--- config.mk ---
export PLATFORM = ihp-sg13g2
export DESIGN_NAME = count_pulse_emitter
export DESIGN_NICKNAME = d
export VERILOG_FILES = /design/src/rtl/count_pkg.sv /design/src/rtl/count_model.sv /design/src/rtl/count_pulse_emitter.sv
export SDC_FILE = /design/constraint.sdc
export NUM_CORES = 1
export LEC_CHECK = 0
export BUFFER_PORTS_ARGS = -buffer_cell sg13g2_buf_2
export CAP_MARGIN = 20
export CELL_PAD_IN_SITES_DETAIL_PLACEMENT = 1
export CELL_PAD_IN_SITES_GLOBAL_PLACEMENT = 1
export CORE_ASPECT_RATIO = 0.6
export CORE_UTILIZATION = 44
export DETAILED_ROUTE_END_ITERATION = 10
export PLACE_DENSITY = 0.89
export SKIP_LAST_GASP = 1
export SYNTH_ARGS = -nofsm -noshare
export SYNTH_HDL_FRONTEND = slang
export SYNTH_SLANG_ARGS = --single-unit
--- constraint.sdc ---
create_clock -name Clk -period 4.55 [get_ports Clk]
set_input_delay 0.2275 -clock Clk [delete_from_list [all_inputs] [get_ports Clk]]
set_output_delay 0.2275 -clock Clk [all_outputs]
set_load 0.005 [all_outputs]
--- src/rtl/count_pkg.sv ---
// count_pkg: shared state encoding and default widths for the count pulse
// emitter and its receiver model.
package count_pkg;

    localparam int unsigned LEN_W   = 16;
    localparam int unsigned GAP_W   = 8;
    localparam int unsigned CNT_W   = 64;
    localparam int unsigned PHASE_W = 2;

    typedef enum logic [1:0] {
        IDLE = 2'd0,
        EMIT = 2'd1,
        GAP  = 2'd2,
        DONE = 2'd3
    } state_t;

endpackage

--- src/rtl/count_model.sv ---
// count_model: cycle-exact model of the dual event counter that consumes the
// Slt/En stream. Channel 0 counts every enable; channel 1 counts every fourth
// enable through a 2-bit phase. Phase and counts persist until Reset.
module count_model #(
    parameter int unsigned CNT_W = count_pkg::CNT_W
) (
    input  logic             Clk,
    input  logic             Reset,
    input  logic             En,
    input  logic             Slt,
    output logic [CNT_W-1:0] Exp0,
    output logic [CNT_W-1:0] Exp1
);
    import count_pkg::*;

    logic [PHASE_W-1:0] phase;

    // Count each enable on the selected channel; channel 1 advances the phase
    // and counts when the phase rolls over to zero.
    always_ff @(posedge Clk or posedge Reset) begin
        if (Reset) begin
            Exp0  <= '0;
            Exp1  <= '0;
            phase <= '0;
        end else if (En) begin
            if (!Slt) begin
                Exp0 <= Exp0 + CNT_W'(1);
            end else begin
                phase <= phase + PHASE_W'(1);
                if (phase == '1) begin
                    Exp1 <= Exp1 + CNT_W'(1);
                end
            end
        end
    end

endmodule

--- src/rtl/count_pulse_emitter.sv ---
// count_pulse_emitter: transmitter side of the Slt/En event interface.
// Accepts a job (channel, pulse count, gap) on Start and emits exactly Len
// one-cycle enable pulses, then strobes Done. Also carries a model of the
// receiving counter (count_model) driven from the emitted stream.
// Build option: COUNT_EMIT_GAP_EN enables the inter-pulse gap; without it the
// Gap input is ignored and pulses are always back-to-back.
module count_pulse_emitter #(
    parameter int unsigned LEN_W = count_pkg::LEN_W,
    parameter int unsigned GAP_W = count_pkg::GAP_W,
    parameter int unsigned CNT_W = count_pkg::CNT_W
) (
    input  logic             Clk,
    input  logic             Reset,
    input  logic             Start,
    input  logic             Chan,
    input  logic [LEN_W-1:0] Len,
    input  logic [GAP_W-1:0] Gap,
    input  logic             Abort,
    output logic             En,
    output logic             Slt,
    output logic             Busy,
    output logic             Done,
    output logic [LEN_W-1:0] Sent,
    output logic [CNT_W-1:0] Exp0,
    output logic [CNT_W-1:0] Exp1
);
    import count_pkg::*;

    state_t           state;
    state_t           state_nxt;
    logic             accept;
    logic             chan_q;
    logic [LEN_W-1:0] rem_q;
    logic [LEN_W-1:0] sent_q;
    logic             en_q;
    logic             slt_q;
    logic             busy_q;
    logic             done_q;
`ifdef COUNT_EMIT_GAP_EN
    logic [GAP_W-1:0] gap_q;
    logic [GAP_W-1:0] gap_cnt;
`else
    logic             gap_unused;
    assign gap_unused = ^Gap;
`endif

    assign accept = (state == IDLE) && Start && !Abort;

    // Next-state selection for the job sequencer.
    always_comb begin
        state_nxt = state;
        case (state)
            IDLE: begin
                if (accept) begin
                    state_nxt = (Len == '0) ? DONE : EMIT;
                end
            end
            EMIT: begin
                if (Abort) begin
                    state_nxt = IDLE;
                end else if (rem_q == LEN_W'(1)) begin
                    state_nxt = DONE;
`ifdef COUNT_EMIT_GAP_EN
                end else if (gap_q != '0) begin
                    state_nxt = GAP;
`endif
                end else begin
                    state_nxt = EMIT;
                end
            end
`ifdef COUNT_EMIT_GAP_EN
            GAP: begin
                if (Abort) begin
                    state_nxt = IDLE;
                end else if (gap_cnt == '0) begin
                    state_nxt = EMIT;
                end
            end
`endif
            DONE:    state_nxt = IDLE;
            default: state_nxt = IDLE;
        endcase
    end

    // State register.
    always_ff @(posedge Clk or posedge Reset) begin
        if (Reset) begin
            state <= IDLE;
        end else begin
            state <= state_nxt;
        end
    end

    // Latch the job channel and count down remaining pulses.
    always_ff @(posedge Clk or posedge Reset) begin
        if (Reset) begin
            chan_q <= 1'b0;
            rem_q  <= '0;
        end else if (accept) begin
            chan_q <= Chan;
            rem_q  <= Len;
        end else if (state == EMIT) begin
            rem_q <= rem_q - LEN_W'(1);
        end
    end

`ifdef COUNT_EMIT_GAP_EN
    // Latch the gap and time the idle cycles between pulses.
    always_ff @(posedge Clk or posedge Reset) begin
        if (Reset) begin
            gap_q   <= '0;
            gap_cnt <= '0;
        end else begin
            if (accept) begin
                gap_q <= Gap;
            end
            if (state == EMIT) begin
                gap_cnt <= gap_q - GAP_W'(1);
            end else if (state == GAP) begin
                gap_cnt <= gap_cnt - GAP_W'(1);
            end
        end
    end
`endif

    // Count pulses at the edge that ends each En cycle, so an aborted job
    // still reports every pulse the receiver actually saw.
    always_ff @(posedge Clk or posedge Reset) begin
        if (Reset) begin
            sent_q <= '0;
        end else if (accept) begin
            sent_q <= '0;
        end else if (en_q) begin
            sent_q <= sent_q + LEN_W'(1);
        end
    end

    // Registered interface outputs, derived from the state being entered.
    always_ff @(posedge Clk or posedge Reset) begin
        if (Reset) begin
            en_q   <= 1'b0;
            slt_q  <= 1'b0;
            busy_q <= 1'b0;
            done_q <= 1'b0;
        end else begin
            en_q   <= (state_nxt == EMIT);
            busy_q <= (state_nxt != IDLE);
            done_q <= (state_nxt == DONE);
            if (state_nxt == IDLE) begin
                slt_q <= 1'b0;
            end else if (accept) begin
                slt_q <= Chan;
            end else begin
                slt_q <= chan_q;
            end
        end
    end

    count_model #(
        .CNT_W (CNT_W)
    ) u_model (
        .Clk   (Clk),
        .Reset (Reset),
        .En    (en_q),
        .Slt   (slt_q),
        .Exp0  (Exp0),
        .Exp1  (Exp1)
    );

    assign En   = en_q;
    assign Slt  = slt_q;
    assign Busy = busy_q;
    assign Done = done_q;
    assign Sent = sent_q;

endmodule

## After elaboration in Yosys (flattened, before gate mapping)

Index checks and enable logic that the tools add are counted.

| storage, ports and cells | value |
|---|---|
| register bits after elaboration | 169 |
| output and inout bits | 148 |

| operators by class | value |
|---|---|
| $add $sub $neg | 5 |
| eq/ne operators | 5 |
| muxes and demuxes | 11 |
| bitwise operators | 1 |
| reductions and logical operators | 12 |

Operators by type and width:

| operator | count |
|---|---|
| adder 64 x 1 -> 64 bit, second input constant | 2 |
| two-way mux 16 bit | 4 |
| adder 16 x 1 -> 16 bit, second input constant | 1 |
| equality test 16 x 1 -> 1 bit, second input constant | 1 |
| zero test 16 bit | 1 |
| subtractor 16 x 1 -> 16 bit, second input constant | 1 |
| two-way mux 2 bit | 4 |
| nonzero test 2 bit | 3 |
| equality test 2 x 1 -> 1 bit, second input constant | 2 |
| equality test 2 bit, second input constant | 2 |
| zero test 2 bit | 2 |
| one-hot mux 2 bit (2 select lines) | 1 |
| AND reduction 2 bit | 2 |
| AND reduction 3 bit | 1 |
| adder 2 x 1 -> 2 bit, second input constant | 1 |
| logical AND 1 bit | 2 |
| two-way mux 1 bit | 2 |
| zero test 1 bit | 1 |
| NOT 1 bit | 1 |

## Logic depth before layout (Yosys ltp)

Gate-level depths: netlist (run 1).

| logic depth | value |
|---|---|
| depth after elaboration | 7 |
| gate-level depth with buffers | 8 |
| gate-level depth less buffers | 6 |

## Modules after synthesis

From an unflattened synthesis (run 1), not the netlist that was laid out.

| unflattened totals | value |
|---|---|
| cell total of the unflattened synthesis | 744 |
| area, all modules | 14,411.5 µm² |

By module, submodules not included:

| module | instances | cells each | area each (µm²) | seq. area each (µm²) |
|---|---|---|---|---|
| count_model | 1 | 496 | 10,441.9 | 6,368.5 |
| count_pulse_emitter | 1 | 248 | 3,969.6 | 1,812.6 |

## Least setup slack after synthesis (run 1)

Ideal clock, no wire load.

| timing | value |
|---|---|
| path type | reg-to-reg |
| from | register u_model.Exp1[13] |
| to | register u_model.Exp1[60] |
| setup time | 124 ps |
| arrival time | 1,329 ps |
| required time | 4,426 ps |
| setup slack | 3,097 ps |
| stages on the path, launching flop included | 8 |
| buffers on the path | 1 |
| clock period less this slack | 1,453 ps |
| cells stage by stage | dfrbpq_1 > and2_1 > nand4_1 > or4_1 > or4_1 > buf_2 > nor3_1 > xor2_1 |

| on the way | value |
|---|---|
| cells in the longest elaborated chain, start to end | 1 |

Ends and longest elaborated chain:

| what | RTL line | text |
|---|---|---|
| from (decl) | count_model.sv:12 | `output logic [CNT_W-1:0] Exp1` |
| from (signal assigned) | count_model.sv:31 | `Exp1 <= Exp1 + CNT_W'(1);` |
| adder 64 x 1 -> 64 bit | count_model.sv:31 |  |

Every way passes these cells.
A chain may end at the register's enable or synchronous reset.

## Worst setup path in the final report (run 1)

| timing | value |
|---|---|
| from | register en_q, in the netlist En |
| to | register u_model.Exp1[48] |

| on the way | value |
|---|---|
| cells in the longest elaborated chain, start to end | 1 |

Ends and longest elaborated chain:

| what | RTL line | text |
|---|---|---|
| from (decl) | count_pulse_emitter.sv:35 | `logic en_q;` |
| from (signal assigned) | count_pulse_emitter.sv:146 | `en_q <= (state_nxt == EMIT);` |
| AND reduction 3 bit (no line) | - |  |

Every way passes these cells.

==> flow_summary.json, run 1 <==
{
  "power_frac_seq": 0.558,
  "fin_skew_ps": 16.5,
  "chipHeight_um": 173,
  "detailedPlace.worstSlack_ps": 2530,
  "grt_start_max_net_pins": 17,
  "total_switching_power_w": 0.000670,
  "p_clk_frac": 0.395,
  "synthesis.instances": 704,
  "antenna-diode-count": 0,
  "layout.filler_cells": 1952,
  "route.final.wire_length_um": 29600,
  "drt_pre_antenna_iters": 4,
  "top_level_ports": 177,
  "final_common_cell": "buf_2",
  "leakage_nw": 910,
  "ctsHtreeMaxLevel": 5,
  "grt_overflow": 0,
  "ys_seq_area_frac": 0.589,
  "holdWs_ps": 70.2,
  "buffer_depth_of_the_longest_clock_path": 3,
  "coreArea_um2": 31200,
  "starting_density_of_the_core": 0.446,
  "power.ir.vdd_worst_v": 0.00298,
  "mappedNetlistArea_um2": 13900,
  "first_iter_violations": 239,
  "maxSlewHeadroom": 0.840,
  "area_growth_syn_to_layout_pct": 22.6,
  "final_antenna_net_count": 0,
  "tap-cell-count": 0,
  "die_area_um2": 45600,
  "clk_root_buffer_cell": "buf_8",
  "fin_total_pwr_w": 0.00392,
  "maxClockFrequency_mhz": 472,
  "outcome": "complete, but fails checks",
  "required_ps": 4780,
  "timing_max_transition_violations_final": 0,
  "power_density_nw_per_um2": 230,
  "synth_nets": 733,
  "routabilityCongestion": 0.515,
  "route.detailed.wl_per_inst_um": 31.4,
  "layout_common_cells": "168 x buf_2, 167 x dfrbpq_1, 100 x xnor2_1, 59 x nor2_1, 55 x nand2_1",
  "worstMarginPinSlew_ps": 401,
  "worst-path-max-fanout": 7,
  "report.final.setup_viol": 0,
  "final.min_clock_period_ps": 2120,
  "drv_fanout": 1,
  "first_global_vias": 6248,
  "multi_input_comb_area_um2": 5370,
  "buffers_added_on_ports": 168,
  "post-route-drc-count": 0,
  "worst_ep_arrival_time_ps": 2350,
  "post_syn_area_per_cell_um2": 19.7,
  "cts_sinks": 167,
  "grt_antenna_before_repair": 0,
  "timing.critical_path.slowest_stage_cell": "nand3_1",
  "netSwitchingFraction": 0.171,
  "criticalPathCategory": "register to register",
  "vias": 5802,
  "p_comb_frac": 0.047,
  "place_hpwl_um": 22200,
  "tritoncts": "built",
  "post_cts_resize_count": 0,
  "core.rowCount": 36,
  "min-delay-path-class": "primary input to register",
  "final.setup.worst_slack_ps": 2430,
  "period_share": 0.466,
  "endpoint_type_of_the_worst_setup_path": "register",
  "vias_per_cell": 6.15,
  "postCtsHoldBufs": 0,
  "die_w_um": 264,
  "clkLatencyLatePin_ps": 370,
  "total_routing_usage_reported_by_global_routing": 0.0852,
  "synth.ff_latch_count": 167,
  "timing_hold_violations_final": 0,
  "setup_tns_final_ps": 0,
  "cp-start-kind": "register",
  "critPathMaxStageDelay_ps": 410,
  "grt_setup_unrepaired": "no",
  "yosysUniqueCellTypes": 32,
  "global_route_wire_length_before_repair_um": 45600,
  "cts_buffers": 49,
  "synth_ff_type": "dfrbpq_1",
  "max_cap_viols": 0,
  "failing_checks": "max-fanout violations",
  "final_net_count": 968,
  "cts.reportedPaths.clkPinSlew_ps": 30,
  "cell_by_cell_trace_of_the_critical_path": "buf_1 -> nand4_1 -> or2_1 -> nor3_2 -> nand3_1 -> nor4_1 -> xnor2_1",
  "drive_above_1_share": 0.242,
  "ff_latch_area_um2": 8180,
  "internal_power_consumption_w": 0.00325,
  "yosysWarnings": 1,
  "post-cts-setup-buffers": 0
}
[synth_stat cells (all sizes together) (4+ instances only)]
cell type | count | area [um2]
xnor2 | 100 | 1450
nor4 | 13 | 163
xor2 | 49 | 711
o21ai | 20 | 181
nand2b | 6 | 54.4
a21o | 6 | 76.2
inv | 27 | 147
nand4 | 38 | 414
a21oi | 14 | 127
nor3 | 30 | 308
nand3 | 47 | 426
and3 | 9 | 114
and4 | 10 | 145
or4 | 4 | 58.1
dfrbpq | 167 | 8180
buf | 21 | 192
nand2 | 55 | 399
and2 | 10 | 90.7
nor2 | 62 | 461
[layout make-up]
| class | instances | share of cell area |
|---|---|---|
| Clock buffer | 49 | 0.0883 |
| Clock inverter | 7 | 0.00224 |
| Inverter | 27 | 0.00863 |
| Multi-Input combinational cell | 489 | 0.315 |
| Sequential cell | 167 | 0.480 |
| Timing Repair Buffer | 205 | 0.105 |
[power groups by stage]
stage / sequential, W / combinational, W / clock (W)
floorplan: 0.00220 / 0.000109 / 0
global placement: 0.00220 / 0.000175 / 0
detailed placement: 0.00220 / 0.000184 / 0
CTS: 0.00219 / 0.000185 / 0.00156
global route: 0.00220 / 0.000205 / 0.00163
finish: 0.00219 / 0.000183 / 0.00155
[per-stage QoR]
stage,utilization,cells,area (um2)
2_1_floorplan,-,704,13900
3_3_place_gp,0.497,888,15500
3_5_place_dp,0.497,888,15500
4_1_cts,0.547,944,17000
5_1_grt,0.547,944,17000
6_report,0.547,944,17000
[final timing paths]
| kind | slack [ps] | cells past startpoint | end | startpoint |
|---|---|---|---|---|
| max | 2430 | 7 | u_model.Exp1[48] | En |
| max reg2reg | 2430 | 7 | u_model.Exp1[48] | En |
| min in group asynchronous | 190 | 2 | Sent[2] | Reset |
| max in group asynchronous | 3160 | 7 | u_model.Exp0[57] | Reset |
| min reg2reg | 280 | 1 | u_model.Exp1[63] | u_model.Exp1[63] |
| min | 70 | 3 | rem_q[6] | Len[6] |
[state kept, by name, indices dropped and copies added, names as in the netlist, 2 cells and up]
signal / count
u_model.Exp0: 64
u_model.phase: 2
rem_q: 16
u_model.Exp1: 64
Sent: 16
[cells by family after synthesis]
group	synth area share
muxes	0.00131
xor gates and xnor gates	0.156
AOI/OAI and AO/OA	0.0311
DFF	0.589
and+or+nand+nor	0.198
buffers and inverters	0.0244
[worst max-delay path: cells and delay by family, from the launching register on]
kind | cells | cell delay [ps]
simple gates | 5 | 1480
flops | 1 | 200
buf+inv | 1 | 160
xor+xnor | 1 | 140
[layer usage]
layer | vias to the layer above | wire length, um | global-route usage
Metal1 | 3010 | - | -
Metal2 | 2730 | 17000 | 0.222
Metal3 | 56 | 12500 | 0.130
Metal4 | 6 | 191 | 0
Metal5 | - | 10 | 0
Power figures use the tool's default switching activity.
==> inputs of run 2 (changes only) <==
--- a/config.mk
+++ b/config.mk
@@ -5,14 +5,15 @@
 export SDC_FILE = /design/constraint.sdc
 export NUM_CORES = 1
 export LEC_CHECK = 0
+export ABC_AREA = 1
 export BUFFER_PORTS_ARGS = -buffer_cell sg13g2_buf_2
 export CAP_MARGIN = 20
 export CELL_PAD_IN_SITES_DETAIL_PLACEMENT = 1
 export CELL_PAD_IN_SITES_GLOBAL_PLACEMENT = 1
 export CORE_ASPECT_RATIO = 0.6
-export CORE_UTILIZATION = 44
+export CORE_UTILIZATION = 40
 export DETAILED_ROUTE_END_ITERATION = 10
-export PLACE_DENSITY = 0.89
+export PLACE_DENSITY = 0.87
 export SKIP_LAST_GASP = 1
 export SYNTH_ARGS = -nofsm -noshare
 export SYNTH_HDL_FRONTEND = slang
==> constraint.sdc (replaced) <==
create_clock -name Clk -period 1.84 [get_ports Clk]
set_input_delay 0.092 -clock Clk [delete_from_list [all_inputs] [get_ports Clk]]
set_output_delay 0.092 -clock Clk [all_outputs]
set_load 0.005 [all_outputs]
==> run 2 against run 1 <==
Against the previous run:
- the flow still finishes with violations (max-fanout violations)
- design area up 5.6%
- global-route usage is 0.41 points lower
- register-to-register slack got worse by 2300 ps
- cell count up 19%
- synthesized cell count increased by 15%
- first-iteration DRC count up 7.9%
- clock power up 140%
- count of clock-buffer cells in the layout is the same
- critical path depth increased by 5
- combinational power rose to 3.4 times the previous value
- critical endpoint is now Sent[13]
==> flow_summary.json, run 2 <==
{
  "synthesis.instances": 812,
  "mappedNetlistArea_um2": 14100,
  "routabilityCongestion": 0.517,
  "yosys.cell_count.top_type": "dfrbpq_1",
  "netSwitchingFraction": 0.174,
  "final.min_clock_period_ps": 1740,
  "detailedPlace.worstSlack_ps": 34.4,
  "buffer_depth_of_the_longest_clock_path": 3,
  "vias_per_cell": 5.67,
  "global_route_wire_length_before_repair_um": 48100,
  "cts.reportedPaths.clkPinSlew_ps": 30,
  "post_syn_area_per_cell_um2": 17.4,
  "timing_max_transition_violations_final": 0,
  "ys_seq_area_frac": 0.579,
  "drive_above_1_share": 0.244,
  "grtUsagemetal4": 0,
  "total_routing_usage_reported_by_global_routing": 0.0811,
  "critPathMaxStageDelay_ps": 220,
  "final_net_count": 1146,
  "grt_start_max_net_pins": 17,
  "final.setup.worst_slack_ps": 103,
  "coreArea_um2": 34800,
  "leakage_nw": 1050,
  "p_comb_frac": 0.064,
  "report.final.setup_viol": 0,
  "maxClockFrequency_mhz": 576,
  "tritoncts": "built",
  "internal_power_consumption_w": 0.00813,
  "timing_hold_violations_final": 0,
  "synth.ff_latch_count": 167,
  "power_density_nw_per_um2": 547,
  "vias": 6362,
  "tap-cell-count": 0,
  "numPlacedInstances": 1026,
  "grt_overflow": 0,
  "required_ps": 2080,
  "power_frac_seq": 0.551,
  "groute.layer.metal2.usage": 0.199,
  "ctsHtreeMaxLevel": 5,
  "first_global_vias": 6901,
  "first_iter_violations": 258,
  "buffers_added_on_ports": 168,
  "starting_density_of_the_core": 0.406,
  "layout_common_cells": "178 x buf_2, 167 x dfrbpq_1, 112 x inv_1, 85 x nand2_1, 79 x nor2_1",
  "cell_by_cell_trace_of_the_critical_path": "buf_1 -> nand2_2 -> nor3_2 -> nand4_1 -> buf_2 -> nor3_2 -> nand4_1 -> nor3_2 -> buf_1 -> buf_1 -> nor2_1 -> nor3_1",
  "max_cap_viols": 0,
  "clk_root_buffer_cell": "buf_8",
  "yosysUniqueCellTypes": 28,
  "top_level_ports": 177,
  "synth_nets": 841,
  "chipHeight_um": 181,
  "period_share": 0.944,
  "criticalPathCategory": "register to register",
  "p_clk_frac": 0.385,
  "route.final.wire_length_um": 31200,
  "grt_busiest_layer": "Metal2",
  "endpoint_type_of_the_worst_setup_path": "register",
  "failing_checks": "max-fanout violations",
  "worst-path-max-fanout": 4,
  "min-delay-path-class": "primary input to register",
  "outcome": "complete, but fails checks",
  "cts_buffers": 49,
  "top_regs": "u_model.Exp0 x64, u_model.Exp1 x64",
  "clkLatencyLatePin_ps": 370,
  "post_layout_nonfiller_instances": 1122,
  "route.detailed.wl_per_inst_um": 27.8,
  "core.rowCount": 38,
  "die_w_um": 278,
  "place_hpwl_um": 24000,
  "maxSlewHeadroom": 0.895,
  "final_antenna_net_count": 0,
  "grt_antenna_before_repair": 0,
  "yosysWarnings": 1,
  "post-route-drc-count": 0,
  "grt_setup_unrepaired": "yes",
  "die_area_um2": 50200,
  "post-synth-top-area-fraction": 0.579,
  "worstMarginPinSlew_ps": 264,
  "synth_ff_type": "dfrbpq_1",
  "antenna-diode-count": 0,
  "metal3_usage": 0.132,
  "timing.critical_path.slowest_stage_cell": "nand4_1",
  "final_common_cell": "buf_2",
  "yosys-top-cells-area": "dfrbpq_1 58%, xnor2_1 7.7%, nand2_1 4.4%",
  "worst_ep_arrival_time_ps": 1980,
  "synth_area_leader_cell": "dfrbpq_1",
  "power.ir.vdd_worst_v": 0.00570,
  "holdWs_ps": 24.9,
  "fin_skew_ps": 6.39,
  "total_switching_power_w": 0.00171,
  "area_growth_syn_to_layout_pct": 27.3,
  "yosys-top-cells-count": "167 x dfrbpq_1, 106 x inv_1, 86 x nand2_1",
  "cp-start-kind": "register",
  "drt_pre_antenna_iters": 6,
  "drv_fanout": 1,
  "cts_sinks": 167
}
## run 2: cell count changes in the layout (fill, tap and decap cells not counted), sizes merged, moves of 12 or more
cell	before	now
dlygate4sd3	0	12
buf	254	299
xor2	49	30
inv	34	114
a21oi	14	32
nand4	38	18
o21ai	20	34
nor2	62	97
nand2	55	96
xnor2	100	75
nor2b	3	24
## run 2: critical path, delay by kind of cell (launching register included)
family,cells,cell delay (ps)
simple gates,8,1020
buf+inv,4,420
flops,1,180
## run 2: layer usage
layer	wire [um]	up-vias	part of all wire
Metal5	0	-	0
Metal3	13600	57	0.43
Metal1	-	3368	-
Metal2	17300	2937	0.55
Metal4	322	0	0.010
## run 2: path summary, 6_finish.rpt
path                                       start  cells past startpoint  slack (ps)                to
worst max register to register                En                     12         100          Sent[13]
worst min-delay path                      Len[8]                      5          20          rem_q[8]
max in group asynchronous                  Reset                      5        1170  u_model.Exp0[29]
worst min register to register  u_model.phase[1]                      2         290  u_model.phase[1]
min in group asynchronous                  Reset                      3          90  u_model.Exp1[55]
worst max-delay path                          En                     12         100          Sent[13]
## run 2: per-stage QoR
stage / TNS (ps) / util / cell area, um2 / total power [W]
finish: 0 / 0.517 / 18000 / 0.00983
floorplan: 0 / - / 14100 / 0.00578
detailed placement: 0 / 0.459 / 16000 / 0.00606
CTS: 0 / 0.509 / 17700 / 0.00988
global route: -238 / 0.517 / 18000 / 0.0102
global placement: 0 / 0.459 / 16000 / 0.00602
## run 2: layout make-up
cell class / count / area [um2]
Multi-Input combinational cell: 530 / 5350
Clock inverter: 7 / 38.1
Timing Repair Buffer: 262 / 2330
Fill cell: 2309 / 16800
Inverter: 107 / 586
Clock buffer: 49 / 1500
Sequential cell: 167 / 8180
## run 2: power by group through the flow
stage	Combinational, W	Sequential, W	Clock, W
floorplan	0.000351	0.00543	0
global placement	0.000578	0.00544	0
detailed placement	0.000605	0.00545	0
CTS	0.000623	0.00542	0.00384
global route	0.000709	0.00544	0.00402
finish	0.000629	0.00542	0.00379
## run 2: timing repair
action / in CTS / in global routing
setup buffers: 0 / 28
endpoints found under the hold margin: 14 / 0
setup endpoints to repair: 0 / 33
resized for setup: 0 / 14
hold buffers: 12 / 0
## run 2: logic make-up after synthesis
| group | share of synthesized area |
|---|---|
| simple gates | 0.217 |
| flops | 0.579 |
| xor+xnor | 0.108 |
| compound gates | 0.0498 |
| buf+inv | 0.0472 |
